--- config.mk ---
export PLATFORM = ihp-sg13g2
export DESIGN_NAME = ext_in_cntrl
export DESIGN_NICKNAME = d
export VERILOG_FILES = /design/src/rtl/ext_in_cntrl_pkg.sv /design/src/rtl/ext_in_cntrl_byte_fifo.sv /design/src/rtl/ext_in_cntrl.sv
export SDC_FILE = /design/constraint.sdc
export NUM_CORES = 1
export LEC_CHECK = 0
export BUFFER_PORTS_ARGS = -buffer_cell sg13g2_buf_1
export CAP_MARGIN = 20
export CORE_MARGIN = 24
export CORE_UTILIZATION = 41
export CTS_CLUSTER_SIZE = 4
export DETAILED_ROUTE_END_ITERATION = 8
export GPL_ROUTABILITY_DRIVEN = 0
export PLACE_DENSITY = 0.72
export SYNTH_ARGS = -nofsm -noshare
export SYNTH_HDL_FRONTEND = slang
export SYNTH_HIERARCHICAL = 1
export SYNTH_SLANG_ARGS = --single-unit
--- constraint.sdc ---
create_clock -name clk -period 1.5 [get_ports clk]
set_clock_uncertainty 0.15 [all_clocks]
set_input_delay 0.15 -clock clk [delete_from_list [all_inputs] [get_ports clk]]
set_output_delay 0.15 -clock clk [all_outputs]
set_load 0.01 [all_outputs]
--- src/rtl/ext_in_cntrl_pkg.sv ---
// Shared opcode constants for the execute-stage control blocks.
// Also holds the IN request decode used by the external input port.
package ext_in_cntrl_pkg;

  localparam int unsigned OP_W = 4;

  localparam logic [OP_W-1:0] OP_NOP   = 4'h0;
  localparam logic [OP_W-1:0] OP_ADD   = 4'h1;
  localparam logic [OP_W-1:0] OP_SUB   = 4'h2;
  localparam logic [OP_W-1:0] OP_AND   = 4'h3;
  localparam logic [OP_W-1:0] OP_OR    = 4'h4;
  localparam logic [OP_W-1:0] OP_XOR   = 4'h5;
  localparam logic [OP_W-1:0] OP_OUT   = 4'h6;
  localparam logic [OP_W-1:0] OP_IN    = 4'h7;
  localparam logic [OP_W-1:0] OP_LDI   = 4'h8;
  localparam logic [OP_W-1:0] OP_MOV   = 4'h9;
  localparam logic [OP_W-1:0] OP_JMP   = 4'ha;
  localparam logic [OP_W-1:0] OP_JZ    = 4'hb;
  localparam logic [OP_W-1:0] OP_CMP   = 4'hc;
  localparam logic [OP_W-1:0] OP_LOAD  = 4'hd;
  localparam logic [OP_W-1:0] OP_STORE = 4'he;
  localparam logic [OP_W-1:0] OP_HALT  = 4'hf;

  // A real (non-bubble) IN instruction sits in EXE.
  function automatic logic is_in_req(input logic ins_valid, input logic [OP_W-1:0] op);
    return ins_valid && (op == OP_IN);
  endfunction

endpackage

--- src/rtl/ext_in_cntrl_byte_fifo.sv ---
// Parameterised synchronous FIFO with show-ahead read.
// Push is ignored when full, pop is ignored when empty.
module byte_fifo #(
  parameter int unsigned DEPTH = 4,
  parameter int unsigned WIDTH = 8
) (
  input  logic                     clk,
  input  logic                     rst,
  input  logic                     i_push,
  input  logic [WIDTH-1:0]         i_wr_data,
  input  logic                     i_pop,
  output logic [WIDTH-1:0]         o_rd_data,
  output logic                     o_full,
  output logic                     o_empty,
  output logic [$clog2(DEPTH):0]   o_count
);

  localparam int unsigned PTR_W = $clog2(DEPTH);
  localparam int unsigned CNT_W = PTR_W + 1;

  logic [WIDTH-1:0] r_mem [DEPTH];
  logic [PTR_W-1:0] r_wr_ptr;
  logic [PTR_W-1:0] r_rd_ptr;
  logic [CNT_W-1:0] r_count;
  logic             w_push;
  logic             w_pop;

  assign o_full  = (r_count == CNT_W'(DEPTH));
  assign o_empty = (r_count == '0);
  assign w_push  = i_push && !o_full;
  assign w_pop   = i_pop && !o_empty;

  // Pointers wrap naturally modulo DEPTH; count carries the extra bit.
  always_ff @(posedge clk or posedge rst) begin
    if (rst) begin
      r_mem    <= '{default: '0};
      r_wr_ptr <= '0;
      r_rd_ptr <= '0;
      r_count  <= '0;
    end else begin
      if (w_push) begin
        r_mem[r_wr_ptr] <= i_wr_data;
        r_wr_ptr        <= r_wr_ptr + PTR_W'(1);
      end
      if (w_pop) begin
        r_rd_ptr <= r_rd_ptr + PTR_W'(1);
      end
      case ({w_push, w_pop})
        2'b10:   r_count <= r_count + CNT_W'(1);
        2'b01:   r_count <= r_count - CNT_W'(1);
        default: r_count <= r_count;
      endcase
    end
  end

  assign o_rd_data = o_empty ? '0 : r_mem[r_rd_ptr];
  assign o_count   = r_count;

endmodule

--- src/rtl/ext_in_cntrl.sv ---
// External input port controller for the IN instruction: buffers producer
// bytes and supplies them to write-back, stalling IN on an empty buffer.
module ext_in_cntrl
  import ext_in_cntrl_pkg::*;
#(
  parameter int unsigned DEPTH = 4,
  parameter int unsigned WIDTH = 8
) (
  input  logic                   clk,
  input  logic                   rst,
  input  logic [WIDTH-1:0]       ext_data,
  input  logic                   ext_valid,
  output logic                   ext_ready,
  input  logic [OP_W-1:0]        op,
  input  logic                   ins_valid,
  output logic [WIDTH-1:0]       in_data,
  output logic                   stall,
  output logic [$clog2(DEPTH):0] count
);

  logic w_in_req;
  logic w_full;
  logic w_empty;
  logic w_push;
  logic w_pop;

  assign w_in_req  = is_in_req(ins_valid, op);
  // Ready depends only on occupancy and reset, never on the opcode.
  assign ext_ready = !w_full && !rst;
  assign w_push    = ext_valid && ext_ready;
  assign w_pop     = w_in_req && !w_empty;
  assign stall     = w_in_req && w_empty;

  byte_fifo #(
    .DEPTH (DEPTH),
    .WIDTH (WIDTH)
  ) u_fifo (
    .clk       (clk),
    .rst       (rst),
    .i_push    (w_push),
    .i_wr_data (ext_data),
    .i_pop     (w_pop),
    .o_rd_data (in_data),
    .o_full    (w_full),
    .o_empty   (w_empty),
    .o_count   (count)
  );

endmodule

## After elaboration in Yosys (flattened, before gate mapping)

Index checks and enable logic that the tools add are counted.

- Memories kept: 0
- Logic and storage cells: 41
- Register bits: 39
- Bits in writable memories: 0
- Bits in latches: 0
- ROM bits: 0

- Bitwise gates (word level): 2
- Add/sub/neg operators: 4
- Shift-type cells: 0
- Eq/ne operators: 4
- $mul: 0
- Mux-type cells: 8
- Reductions and logical operators: 13
- Magnitude comparators: 3
- Divide/modulo/power cells: 0

Operators by type and width:

| kind | count |
|---|---|
| $bwmux 32 | 1 |
| $mux 8 | 4 |
| $bmux 8 s2 | 1 |
| $demux 8 s2 | 1 |
| $logic_and 1x1->1 | 8 |
| $ge 3x3->1 const B | 2 |
| $not 2->3 | 2 |
| $pmux 3 s2 | 1 |
| $add 2x1->2 const B | 2 |
| $eq 4x3->1 const B | 1 |
| $add 3x1->3 const B | 1 |
| $eq 3x3->1 const B | 1 |
| $logic_not 1->1 | 3 |
| $logic_not 3->1 | 1 |
| $lt 3x1->1 const B | 1 |
| $sub 3x1->3 const B | 1 |
| $eq 2x1->1 const B | 1 |
| $eq 2x2->1 const B | 1 |
| $reduce_bool 2->1 | 1 |

## Longest topological paths before layout

Gate-level depths: netlist of run 1.

- Word-level depth: 7
- Depth in mapped cells: 12
- Depth with buffers taken out: 9

## Hierarchy

Netlist of run 1, hierarchy kept.

By module, submodules not included:

| module | instances | cells each | area an instance (µm²) |
|---|---|---|---|
| byte_fifo | 1 | 137 | 3422.0 |
| ext_in_cntrl | 1 | 7 | 58.1 |

## Least setup slack after synthesis of run 1

Ideal clock, no wire load.

- Kind: flip-flop to flip-flop
- Start point: reg u_fifo.r_count[0] (netlist: u_fifo/o_count[0])
- End point: reg u_fifo/r_mem[16] in the netlist's numbering
- Setup slack: -108 ps
- Buffers on the path: 3
- Period minus slack after synthesis: 1608 ps
- Arrival time: 1336 ps
- Stages on the path, launching flop included: 13
- Required time: 1228 ps
- Library setup time: 122 ps
- Path through: dfrbpq_1 > buf_16 > nor2_2 > nand2_2 > inv_4 > nor2_1 > and2_1 > buf_8 > nand2_1 > a21oi_1 > nor2b_1 > buf_4 > mux2_1

- Cells in the longest elaborated chain, start to end: 5

RTL lines:

| item | line | source |
|---|---|---|
| from (decl) | ext_in_cntrl_byte_fifo.sv:24 | `logic [CNT_W-1:0] r_count;` |
| from (signal assigned) | ext_in_cntrl_byte_fifo.sv:49 | `2'b10: r_count <= r_count + CNT_W'(1);` |
| from (signal assigned) | ext_in_cntrl_byte_fifo.sv:50 | `2'b01: r_count <= r_count - CNT_W'(1);` |
| from (signal assigned) | ext_in_cntrl_byte_fifo.sv:51 | `default: r_count <= r_count;` |
| $eq 3x3->1 | ext_in_cntrl_byte_fifo.sv:28 | `assign o_full = (r_count == CNT_W'(DEPTH));` |
| via w_full | ext_in_cntrl.sv:22 | `logic w_full;` |
| $logic_not 1->1 | ext_in_cntrl.sv:29 | `assign ext_ready = !w_full && !rst;` |
| $logic_and 1x1->1 | ext_in_cntrl.sv:29 |  |
| via ext_ready | ext_in_cntrl.sv:13 | `output logic ext_ready,` |
| $logic_and 1x1->1 | ext_in_cntrl.sv:30 | `assign w_push = ext_valid && ext_ready;` |
| via w_push | ext_in_cntrl.sv:24 | `logic w_push;` |
| $logic_and 1x1->1 | ext_in_cntrl_byte_fifo.sv:30 | `assign w_push = i_push && !o_full;` |
| to (signal, indexed assignment) | ext_in_cntrl_byte_fifo.sv:42 | `r_mem[r_wr_ptr] <= i_wr_data;` |
| to (decl) | ext_in_cntrl_byte_fifo.sv:21 | `logic [WIDTH-1:0] r_mem [DEPTH];` |

The timed path passes the listed nets, and every way through them passes these cells.
A chain may end at the register's enable or synchronous reset.

## Worst setup path in the final report of run 1

- Start point: reg u_fifo.r_count[0] (netlist: u_fifo/o_count[0])
- End point: reg u_fifo/r_mem[1] in the netlist's numbering

- Cells in the longest elaborated chain, start to end: 5

RTL lines:

| item | line |
|---|---|
| $eq 3x3->1 | ext_in_cntrl_byte_fifo.sv:28 |
| via w_full | ext_in_cntrl.sv:22 |
| $logic_not 1->1 | ext_in_cntrl.sv:29 |
| $logic_and 1x1->1 | ext_in_cntrl.sv:29 |
| $logic_and 1x1->1 | ext_in_cntrl.sv:30 |
| via w_push | ext_in_cntrl.sv:24 |
| $logic_and 1x1->1 | ext_in_cntrl_byte_fifo.sv:30 |

The timed path passes the listed nets, and every way through them passes these cells.

==> results of run 1 <==
kinds of logic after synthesis:
group,Yosys count,share of synthesized area (%)
mux,41,26.0
buf+inv,13,4.80
xor+xnor,4,1.67
simple gates,40,10.8
compound gates,7,1.82
flops,39,54.9
cells in the mapped netlist:
cell and number:
inv_4 1, o21ai_1 3, a21oi_1 4, and2_1 2, nor3_1 5, nor2_1 2, nand3_1 3, nor2b_1 10
buf_1 2, buf_8 1, inv_1 3, mux4_1 8, nor2_2 1, mux2_1 33, and4_1 1, xnor2_1 3
buf_2 3, buf_16 1, nand2b_1 6, dfrbpq_1 39, xor2_1 1, nand2_1 5, nand2_2 1, nor3_2 1
nand3b_1 3, buf_4 2
through the flow:
step | cells | cell area [um2] | power [mW]
final | 204 | 4010 | 4.07
after global routing | 204 | 4010 | 4.30
after CTS | 202 | 3960 | 4.09
after detailed placement | 182 | 3710 | 3.57
after global placement | 182 | 3710 | 3.50
after floorplan | 144 | 3490 | 3.24
flip-flops by register name, summed over array words and instances (netlist names):
signal,count
u_fifo/r_mem,32
u_fifo/o_count,3
u_fifo/r_rd_ptr,2
u_fifo/r_wr_ptr,2
worst reg2reg max path: stages (launching register included):
cell and delay [ns]:
dfrbpq_2 0.21, nor2_2 0.05, nand2_2 0.06, inv_4 0.03, nor2_2 0.06, and2_2 0.13
nand2_1 0.07, a21oi_2 0.09, and2_1 0.11, buf_4 0.14, mux2_1 0.18
layout make-up:
class                   instances  area share (%)
flip-flops and latches         39            47.8
multi-input cells              92            35.6
repair buffers                 53            11.5
clock buffers                  15            4.35
inverters                       4           0.679
clock inverters                 1           0.136
final timing paths:
check	startpoint	to	slack (ns)	cells past startpoint
min in group asynchronous	rst	u_fifo/o_count[1]	0.17	2
min	ext_data[1]	u_fifo/r_mem[9]	0.01	2
max	u_fifo/o_count[0]	u_fifo/r_mem[1]	0.10	10
max in group asynchronous	rst	u_fifo/r_mem[15]	0.66	4
min reg2reg	u_fifo/r_mem[9]	u_fifo/r_mem[9]	0.17	1
max reg2reg	u_fifo/o_count[0]	u_fifo/r_mem[1]	0.10	10
power by group:
group	total, mW	switching (mW)	internal [mW]
Combinational	1.24	0.465	0.774
Clock	0.496	0.229	0.266
Sequential	2.34	0.235	2.10
Total	4.07	0.930	3.14
what timing repair did:
action | in CTS | in global routing
pin swaps | 1 | 1
resized for setup | 3 | 8
setup buffers | 2 | 1
endpoints found under the setup margin | 16 | 30
hold endpoints to repair | 3 | 1
hold buffers | 2 | 1
cloned | 0 | 0
per-layer routing:
layer | part of all wire, % | vias to the layer above | GRT usage (%)
Metal5 | 0 | - | 0
Metal4 | 2.2 | 0 | 0
Metal3 | 42 | 27 | 7.19
Metal2 | 55 | 589 | 11.7
Metal1 | - | 667 | -
==> key figures, run 1 <==
Floorplan
  • Initial Util: 43.7%
  • Die outline width: 140 um
  • Tap cells: 0
  • IO Count: 29
  • Die H: 140 um
  • Site Rows: 23
  • Core area: 7970 um2
  • Die Area: 19600 um2

STA
  • Pins Over Slew Limit: 0
  • Worst Max-Slew Pin Slew: 0.232 ns
  • PnR worst setup slack: 0.104 ns
  • Hold violation count in the final report: 0
  • Max-fanout violation count: 0
  • Highest clock rate: 716 MHz
  • Hold WS: 0.0102 ns
  • Period utilization: 93.1%
  • Setup TNS: 0 ns
  • Final setup violation count: 0
  • RSZ-0062 raised after global routing: no
  • Min Tclk post-route: 1.40 ns
  • Max-Slew Margin vs Limit: 90.7%

Setup path
  • Slowest-stage cell, CP: dfrbpq_2
  • CP Max Fanout: 8
  • CP max stage delay: 0.21 ns
  • Worst EP required: 1.45 ns
  • Delay-heaviest family, CP: simple AND/OR/NAND/NOR gates
  • Worst Setup Start Kind: register
  • Worst Path Class, Setup: register to register
  • Buf/Inv on CP: 2
  • Most frequent CP cell: nor2_2
  • CP Capture Type: register
  • Worst Path Arrival: 1.35 ns
  • CP cell instances: nor2_2 > nand2_2 > inv_4 > nor2_2 > and2_2 > nand2_1 > a21oi_2 > and2_1 > buf_4 > mux2_1

Final layout
  • Register area: 1910 um2
  • Ant diodes: 0
  • Most frequent cells in the layout: 44 x buf_1, 37 x dfrbpq_1, 33 x mux2_1
  • Leading cell type in the layout, fill and taps excluded: buf_1
  • Fillers: 448
  • Core Util, Final: 50.3%
  • Combined area of the multi-input logic cells: 1430 um2
  • Synth-to-layout area growth: 15.2%
  • Final net count: 215
  • Layout cell share with drive strength beyond 1: 16.2%

Clocking
  • CTS H-tree lvls: 3
  • CTS tree: done
  • CTS Root Buffer Type: buf_4
  • Worst skew pair latency: 0.22 ns
  • Clock transition at path regs: 0.04 ns
  • Clk buf depth: 2
  • Clock Sinks: 39
  • CTS Buf Count: 9

Drt
  • Metal3 wire len: 2.61 mm
  • DRT antenna net count: 0
  • DR iter-0 viols: 97
  • DRT Wirelength: 6.17 mm
  • Routed Metal2 length: 3.42 mm
  • Routed len/inst: 30.2 um
  • Routed wl Metal4: 138 um
  • Vias per cell: 6.29
  • Residual DRC: 0
  • DR vias: 1283
  • DRT Pass-1 Iters: 4

Synthesis
  • Post-Synthesis Net Count: 160
  • Top post-synthesis cells by area: dfrbpq_1 55%, mux2_1 17%, mux4_1 8.8%, nor2b_1 2.6%, nand2b_1 1.6%
  • #FFs+latches synth: 39
  • Area fraction of the dominant cell type after synthesis: 54.9%
  • Sequential fraction of the synthesis area: 54.9%
  • Syn Inst Count: 144
  • Post-synth cell types: 26
  • Ys Warns: 4
  • Mapped Area: 3480 um2
  • Synth area leader: dfrbpq_1
  • Mapped Avg Cell Area: 24.2 um2

Global routing
  • Vias in the first global route: 1397
  • Largest net degree at the start of global routing: 9
  • Initial antenna violation count: 0
  • Global-route wire length before repair: 9.96 mm
  • Global Route Usage Sum: 4.60%
  • Total congestion overflow: 0

Min path
  • Min-Delay Path Class: primary input to register

Outcome
  • Status: completed

Placed design
  • Pre-CTS setup slack: -0.0283 ns
  • HPWL Detailed: 4.70 mm
  • PortBufs: 28

Power
  • VDD IR max: 5440 uV
  • Leak pwr: 270 nW
  • Power per cell area: 1020 nW/um2

Run
  • Max_cap viols: 0
(Power assumes the default switching activity.)
==> inputs of run 2 (changes only) <==
- PLACE_DENSITY: 0.72 -> not set
- PLACE_DENSITY_LB_ADDON: not set -> 0.3
- SYNTH_HIERARCHICAL: 1 -> not set
==> run 2 against run 1 <==
Worst setup slack improved by 0.014 ns. Maximum frequency increased by 0.99%. Sequential share of layout area increased by 1.8 points. Synthesized cell count decreased by 2.1%. Sequential cell count unchanged. Non-clock buffer count decreased by 5. Wire length decreased by 3.9%. Critical path depth decreased by 7. Critical path type is now register to output port.
==> key figures, run 2 <==
Outcome
  • Status: completed

Setup path
  • Critical R2R Capture: u_fifo.r_mem[12]
  • Worst Path Arrival: 1.08 ns (-0.27 ns)
  • Worst Path Class, Setup: register to output port
  • CP Capture Point: in_data[6]
  • CP Max Fanout: 8 (unchanged)
  • CP Capture Type: output port
  • Worst Setup Start Kind: register
  • CP startpoint: u_fifo.r_rd_ptr[0]
  • Worst EP required: 1.20 ns (-0.25 ns)
  • Cells on worst reg2reg path: 5 (-5)
  • Worst reg-to-reg setup slack: 0.19 ns (+0.09 ns)
  • RR Startpoint: u_fifo.o_count[1]

Synthesis
  • Syn Inst Count: 141 (-2.1%)
  • Post-synthesis compound-gate area fraction: 2.89% (+1.1 points)
  • Mapped Avg Cell Area: 24.5 um2 (+1.4%)
  • Area fraction of the dominant cell type after synthesis: 55.3% (+0.40 points)
  • Ys Warns: 1 (-3)
  • Post-Synthesis Net Count: 157 (-1.9%)
  • Simple-gate portion of the synthesized area: 9.87% (-0.97 points)
  • Most instantiated library cell after synthesis: dfrbpq_1
  • Main synth FF type: dfrbpq_1
  • Top cells by count, synth: 39 x dfrbpq_1, 25 x mux2_1, 10 x nor2b_1
  • Mux cell area share after synthesis: 26.6% (+0.61 points)
  • #FFs+latches synth: 39 (unchanged)
  • Top post-synthesis cells by area: dfrbpq_1 55%, mux2_1 13%, mux4_1 8.8%, mux2_2 4.6%, nor2b_1 2.6%
  • Xor and xnor area share after synthesis: 1.68% (+0.012 points)
  • Post-synth cell types: 29 (+12%)
  • Synth area leader: dfrbpq_1
  • Largest family of logic cells by synthesized area: multiplexers
  • Sequential fraction of the synthesis area: 55.3% (+0.40 points)
  • Mapped Area: 3450 um2 (-0.73%)

Floorplan
  • Die Area: 19500 um2 (-0.48%)
  • Die H: 140 um (-0.24%)
  • Initial Util: 43.3% (-0.32 points)
  • Tap cells: 0 (unchanged)
  • Die outline width: 140 um (-0.24%)
  • IO Count: 29 (unchanged)
  • Core area: 7970 um2 (unchanged)
  • Site Rows: 23 (unchanged)

Global routing
  • Initial antenna violation count: 0 (unchanged)
  • Global Route Usage Sum: 4.40% (-0.20 points)
  • Vias in the first global route: 1338 (-4.2%)
  • Largest net degree at the start of global routing: 9 (unchanged)
  • Total congestion overflow: 0 (unchanged)
  • Global-route wire length before repair: 9.23 mm (-7.3%)

Placed design
  • Post-DP Area: 3720 um2 (+0.34%)
  • Pre-CTS setup slack: 0.154 ns (+0.182 ns)
  • Inst Count DP: 181 (-0.55%)
  • PortBufs: 28 (unchanged)
  • HPWL Detailed: 4.64 mm (-1.3%)

Power
  • Tot Pwr: 3.89 mW (-4.5%)
  • Comb power frac: 28.3% (-2.1 points)
  • Clock share of power: 11.4% (-0.8 points)
  • Internal power: 3.04 mW (-3.4%)
  • Switch Pwr: 0.853 mW (-8.3%)
  • Part of the power in registers: 60.2% (+2.8 points)
  • Leak pwr: 281 nW (+3.9%)
  • Switching portion of total power: 21.9% (-0.91 points)
  • VDD IR max: 12700 uV (+130%)
  • Power per cell area: 1010 nW/um2 (-0.88%)

Clocking
  • Clock transition at path regs: 0.04 ns (about the same)
  • CTS tree: done
  • CTS Buf Count: 9 (unchanged)
  • Worst skew pair latency: 0.22 ns (about the same)
  • CTS Root Buffer Type: buf_4
  • Clock Sinks: 39 (unchanged)
  • Postcts setup bufs: 0 (-2)
  • CTS H-tree lvls: 3 (unchanged)
  • Clk buf depth: 2 (unchanged)

STA
  • PnR worst setup slack: 0.118 ns (+0.0137 ns)
  • Hold violation count in the final report: 0 (unchanged)
  • Highest clock rate: 723 MHz (+0.99%)
  • Max-fanout violation count: 0 (unchanged)
  • Hold WS: 0.00502 ns (-0.00515 ns)
  • Period utilization: 92.2% (-0.91 points)
  • Max-Slew Margin vs Limit: 87.7% (-3.1 points)
  • Final setup violation count: 0 (unchanged)
  • Min Tclk post-route: 1.38 ns (-0.0137 ns)
  • Pins Over Slew Limit: 0 (unchanged)
  • RSZ-0062 raised after global routing: no
  • Setup TNS: 0 ns (unchanged)
  • Worst Max-Slew Pin Slew: 0.310 ns (+0.0774 ns)

Final layout
  • Final net count: 208 (-3.3%)
  • Cell Count, Final, Fillers Out: 191 (-6.4%)
  • Most frequent cells in the layout: 45 x buf_1, 38 x dfrbpq_1, 25 x mux2_1
  • Leading cell type in the layout, fill and taps excluded: buf_1
  • Final instance area: 3860 um2 (-3.7%)
  • Layout cell share with drive strength beyond 1: 12.0% (-4.1 points)
  • Ant diodes: 0 (unchanged)
  • Largest register FFs: 32 (unchanged)
  • Core Util, Final: 48.4% (-1.8 points)
  • Synth-to-layout area growth: 11.8%
  • Biggest register: u_fifo.r_mem

Min path
  • Min-Delay Path Class: primary input to register

Run
  • Max_cap viols: 0 (unchanged)

Drt
  • DRT antenna net count: 0 (unchanged)
  • DRT Pass-1 Iters: 4 (unchanged)
  • Residual DRC: 0 (unchanged)
  • Routed len/inst: 31.0 um (+2.6%)
  • DR iter-0 viols: 65 (-33%)
  • DRT Wirelength: 5.93 mm (-3.9%)
  • Vias per cell: 6.65 (+5.7%)
  • DR vias: 1270 (-1.0%)
==> run 2: how the worst min path moves through the flow <==
stage / start / endpoint / slack (ns) / cells after the start
2_1_floorplan: ext_data[0] / u_fifo.r_mem[0] / 0.13 / 1
3_3_place_gp: u_fifo.r_mem[19] / u_fifo.r_mem[19] / 0.16 / 1
3_5_place_dp: u_fifo.r_mem[5] / u_fifo.r_mem[5] / 0.16 / 1
4_1_cts: ext_data[7] / u_fifo.r_mem[15] / 0.002 / 2
5_1_grt: ext_data[5] / u_fifo.r_mem[13] / 0.003 / 2
6_report: ext_data[1] / u_fifo.r_mem[17] / 0.005 / 2
==> run 2: layer usage <==
layer	GRT usage (%)	up-vias	routed length, um	share of wire (%)
Metal4	0.0943	0	137	2.3
Metal3	6.72	21	2560	43
Metal5	0	-	0	0
Metal1	-	656	-	-
Metal2	11.3	593	3230	55
==> run 2: cell type report <==
type / count / area [um2]
Fill cell: 439 / 4110
Sequential cell: 39 / 1910
Multi-Input combinational cell: 89 / 1420
Timing Repair Buffer: 48 / 368
Clock buffer: 9 / 131
Inverter: 5 / 27.2
Clock inverter: 1 / 5.44
==> run 2: cells by family (layout without fill, tap and decap cells) <==
family,after synthesis,after routing
AOI/OAI and AO/OA,10,10
xor gates and xnor gates,4,4
buffers and inverters,13,63
DFF,39,39
muxes,41,41
and+or+nand+nor,34,34
==> run 2: repair_timing <==
item / CTS / global route
hold buffers: 0 / 0
gates resized for setup: 0 / 1
setup endpoints to repair: 0 / 2
==> run 2: critical path: stages (launching register included) <==
cell and delay, ns:
dfrbpq_1 0.37, mux4_1 0.31, nor2b_1 0.08, buf_1 0.09
==> run 2: power groups by stage <==
stage          clock (mW)  combinational, mW  sequential [mW]
2_1_floorplan           0              0.934             2.23
3_3_place_gp            0               1.09             2.34
3_5_place_dp            0               1.12             2.36
4_1_cts             0.455               1.13             2.35
5_1_grt             0.491               1.21             2.39
6_report            0.445               1.10             2.34
==> inputs of run 3 (changes only) <==
- REMOVE_ABC_BUFFERS: not set -> 1
==> run 3 against run 2 <==
Count of clock-buffer cells in the layout unchanged. Die area is the same. Largest cell class unchanged. Wire length fell by 0.83%. Highest routed layer unchanged. Total power fell by 0.19%. Critical path type unchanged. Critical path depth rose by 1. Register-to-register slack worse by 0.07 ns. Largest power group unchanged. Cell count is 0.52% higher.
==> key figures, run 3 (synthesis gave the netlist of run 2 again) <==
Outcome
  • Status: completed

Clocking
  • Worst skew pair latency: 0.22 ns (about the same)
  • Clock Sinks: 39 (unchanged)
  • Clk buf depth: 2 (unchanged)
  • CTS Root Buffer Type: buf_4
  • CTS H-tree lvls: 3 (unchanged)
  • Clock transition at path regs: 0.04 ns (about the same)
  • CTS Buf Count: 9 (unchanged)
  • CTS tree: done
  • Postcts setup bufs: 0 (unchanged)

Placed design
  • PortBufs: 28 (unchanged)
  • Post-DP Area: 3700 um2 (-0.63%)
  • HPWL Detailed: 4.36 mm (-6.0%)

Final layout
  • Final instance area: 3890 um2 (+0.85%)
  • Layout cell share with drive strength beyond 1: 14.1% (+2.0 points)
  • Ant diodes: 0 (unchanged)
  • Most frequent cells in the layout: 39 x buf_1, 39 x dfrbpq_1, 25 x mux2_1
  • Synth-to-layout area growth: 12.7%
  • Final net count: 209 (+0.48%)
  • Biggest register: u_fifo.r_mem
  • Largest register FFs: 32 (unchanged)

Setup path
  • CP Max Fanout: 8 (unchanged)
  • Critical R2R Capture: u_fifo.r_mem[12]
  • Worst Path Class, Setup: register to output port
  • Worst Setup Start Kind: register
  • CP startpoint: u_fifo.r_rd_ptr[1]
  • Worst reg-to-reg setup slack: 0.12 ns (-0.07 ns)
  • Cells on worst reg2reg path: 5 (unchanged)
  • Worst EP required: 1.20 ns (about the same)
  • CP Capture Type: output port
  • RR Startpoint: u_fifo.o_count[1]
  • Worst Path Arrival: 1.11 ns (+0.03 ns)

STA
  • Min Tclk post-route: 1.41 ns (+0.0300 ns)
  • Highest clock rate: 708 MHz (-2.1%)
  • Max-Slew Margin vs Limit: 85.9% (-1.7 points)
  • Hold violation count in the final report: 0 (unchanged)
  • Pins Over Slew Limit: 0 (unchanged)
  • Worst Max-Slew Pin Slew: 0.353 ns (+0.0433 ns)
  • Period utilization: 94.2% (+2.0 points)
  • Max-fanout violation count: 0 (unchanged)
  • Setup TNS: 0 ns (unchanged)
  • RSZ-0062 raised after global routing: no
  • Final setup violation count: 0 (unchanged)

Drt
  • DR iter-0 viols: 87 (+34%)
  • DR vias: 1244 (-2.0%)
  • Routed len/inst: 30.6 um (-1.3%)
  • DRT Wirelength: 5.88 mm (-0.83%)
  • Vias per cell: 6.48 (-2.6%)
  • Routed wl Metal4: 78 um (-43%)
  • Routed Metal2 length: 3.31 mm (+2.4%)
  • Residual DRC: 0 (unchanged)
  • Metal3 wire len: 2.49 mm (-2.7%)
  • DRT Pass-1 Iters: 4 (unchanged)
  • DRT antenna net count: 0 (unchanged)

Floorplan
  • Core area: 7970 um2 (unchanged)
  • IO Count: 29 (unchanged)
  • Die H: 140 um (unchanged)
  • Initial Util: 43.3% (unchanged)
  • Site Rows: 23 (unchanged)
  • Tap cells: 0 (unchanged)
  • Die Area: 19500 um2 (unchanged)
  • Die outline width: 140 um (unchanged)

Power
  • Power per cell area: 997 nW/um2 (-1.0%)
  • Leak pwr: 281 nW (+0.14%)
  • VDD IR max: 5560 uV (-56%)

Global routing
  • Largest net degree at the start of global routing: 9 (unchanged)
  • Total congestion overflow: 0 (unchanged)
  • Initial antenna violation count: 0 (unchanged)
  • Vias in the first global route: 1370 (+2.4%)
  • Global Route Usage Sum: 4.36% (-0.041 points)
  • Global-route wire length before repair: 9.27 mm (+0.47%)

Min path
  • Worst hold path cell count: 2 (unchanged)
  • Hold Path End: u_fifo.r_mem[5]
  • Hold Path Origin: ext_data[5]
  • Min-Delay Path Class: primary input to register

Run
  • Max_cap viols: 0 (unchanged)
[run 3: timing repair]
action                                  in CTS  in global routing
endpoints found under the setup margin       0                  8
hold buffers                                 2                  1
gates resized for setup                      0                  2
hold endpoints to repair                     3                  1
[run 3: worst max-delay path: stages (launching register included)]
cell      delay [ns]
dfrbpq_1        0.41
buf_1           0.17
mux4_1          0.10
nor2b_1         0.10
buf_1           0.11
[run 3: layout make-up]
cell class | instances | area (um2)
Fill cell | 433 | 4080
Sequential cell | 39 | 1910
Multi-Input combinational cell | 89 | 1420
Timing Repair Buffer | 49 | 396
Clock buffer | 9 | 131
Inverter | 5 | 27.2
Clock inverter | 1 | 5.44
[run 3: metrics by stage]
step                      cells  utilization [%]  total power [mW]  hold WS (ns)  worst slack, ns
after floorplan             133                -              3.12         0.131            0.163
after global placement      179             46.4              3.42         0.158            0.208
after detailed placement    179             46.4              3.46         0.161            0.153
after CTS                   191             48.5              3.91      0.000786           0.0642
after global routing        192             48.9              4.09      0.000757          0.00146
final                       192             48.9              3.88       0.00752           0.0876
[run 3: how the worst max path moves through the flow]
stage	to	slack [ns]
after floorplan	u_fifo.r_mem[16]	0.16
after global placement	u_fifo.r_mem[11]	0.21
after detailed placement	u_fifo.r_mem[14]	0.15
after CTS	in_data[4]	0.06
after global routing	in_data[4]	0.001
final	in_data[6]	0.09
[run 3: where the power goes]
part | internal, mW | total (mW) | switching, mW
registers | 2.09 | 2.33 | 0.241
clock network | 0.221 | 0.441 | 0.220
logic | 0.734 | 1.11 | 0.381
total | 3.04 | 3.88 | 0.841
[run 3: metal layers]
metal	part of all wire [%]	GRT usage (%)	up-vias
Metal1	-	-	654
Metal2	56	11.4	570
Metal3	42	6.62	20
Metal4	1.3	0	0
Metal5	0	0	-
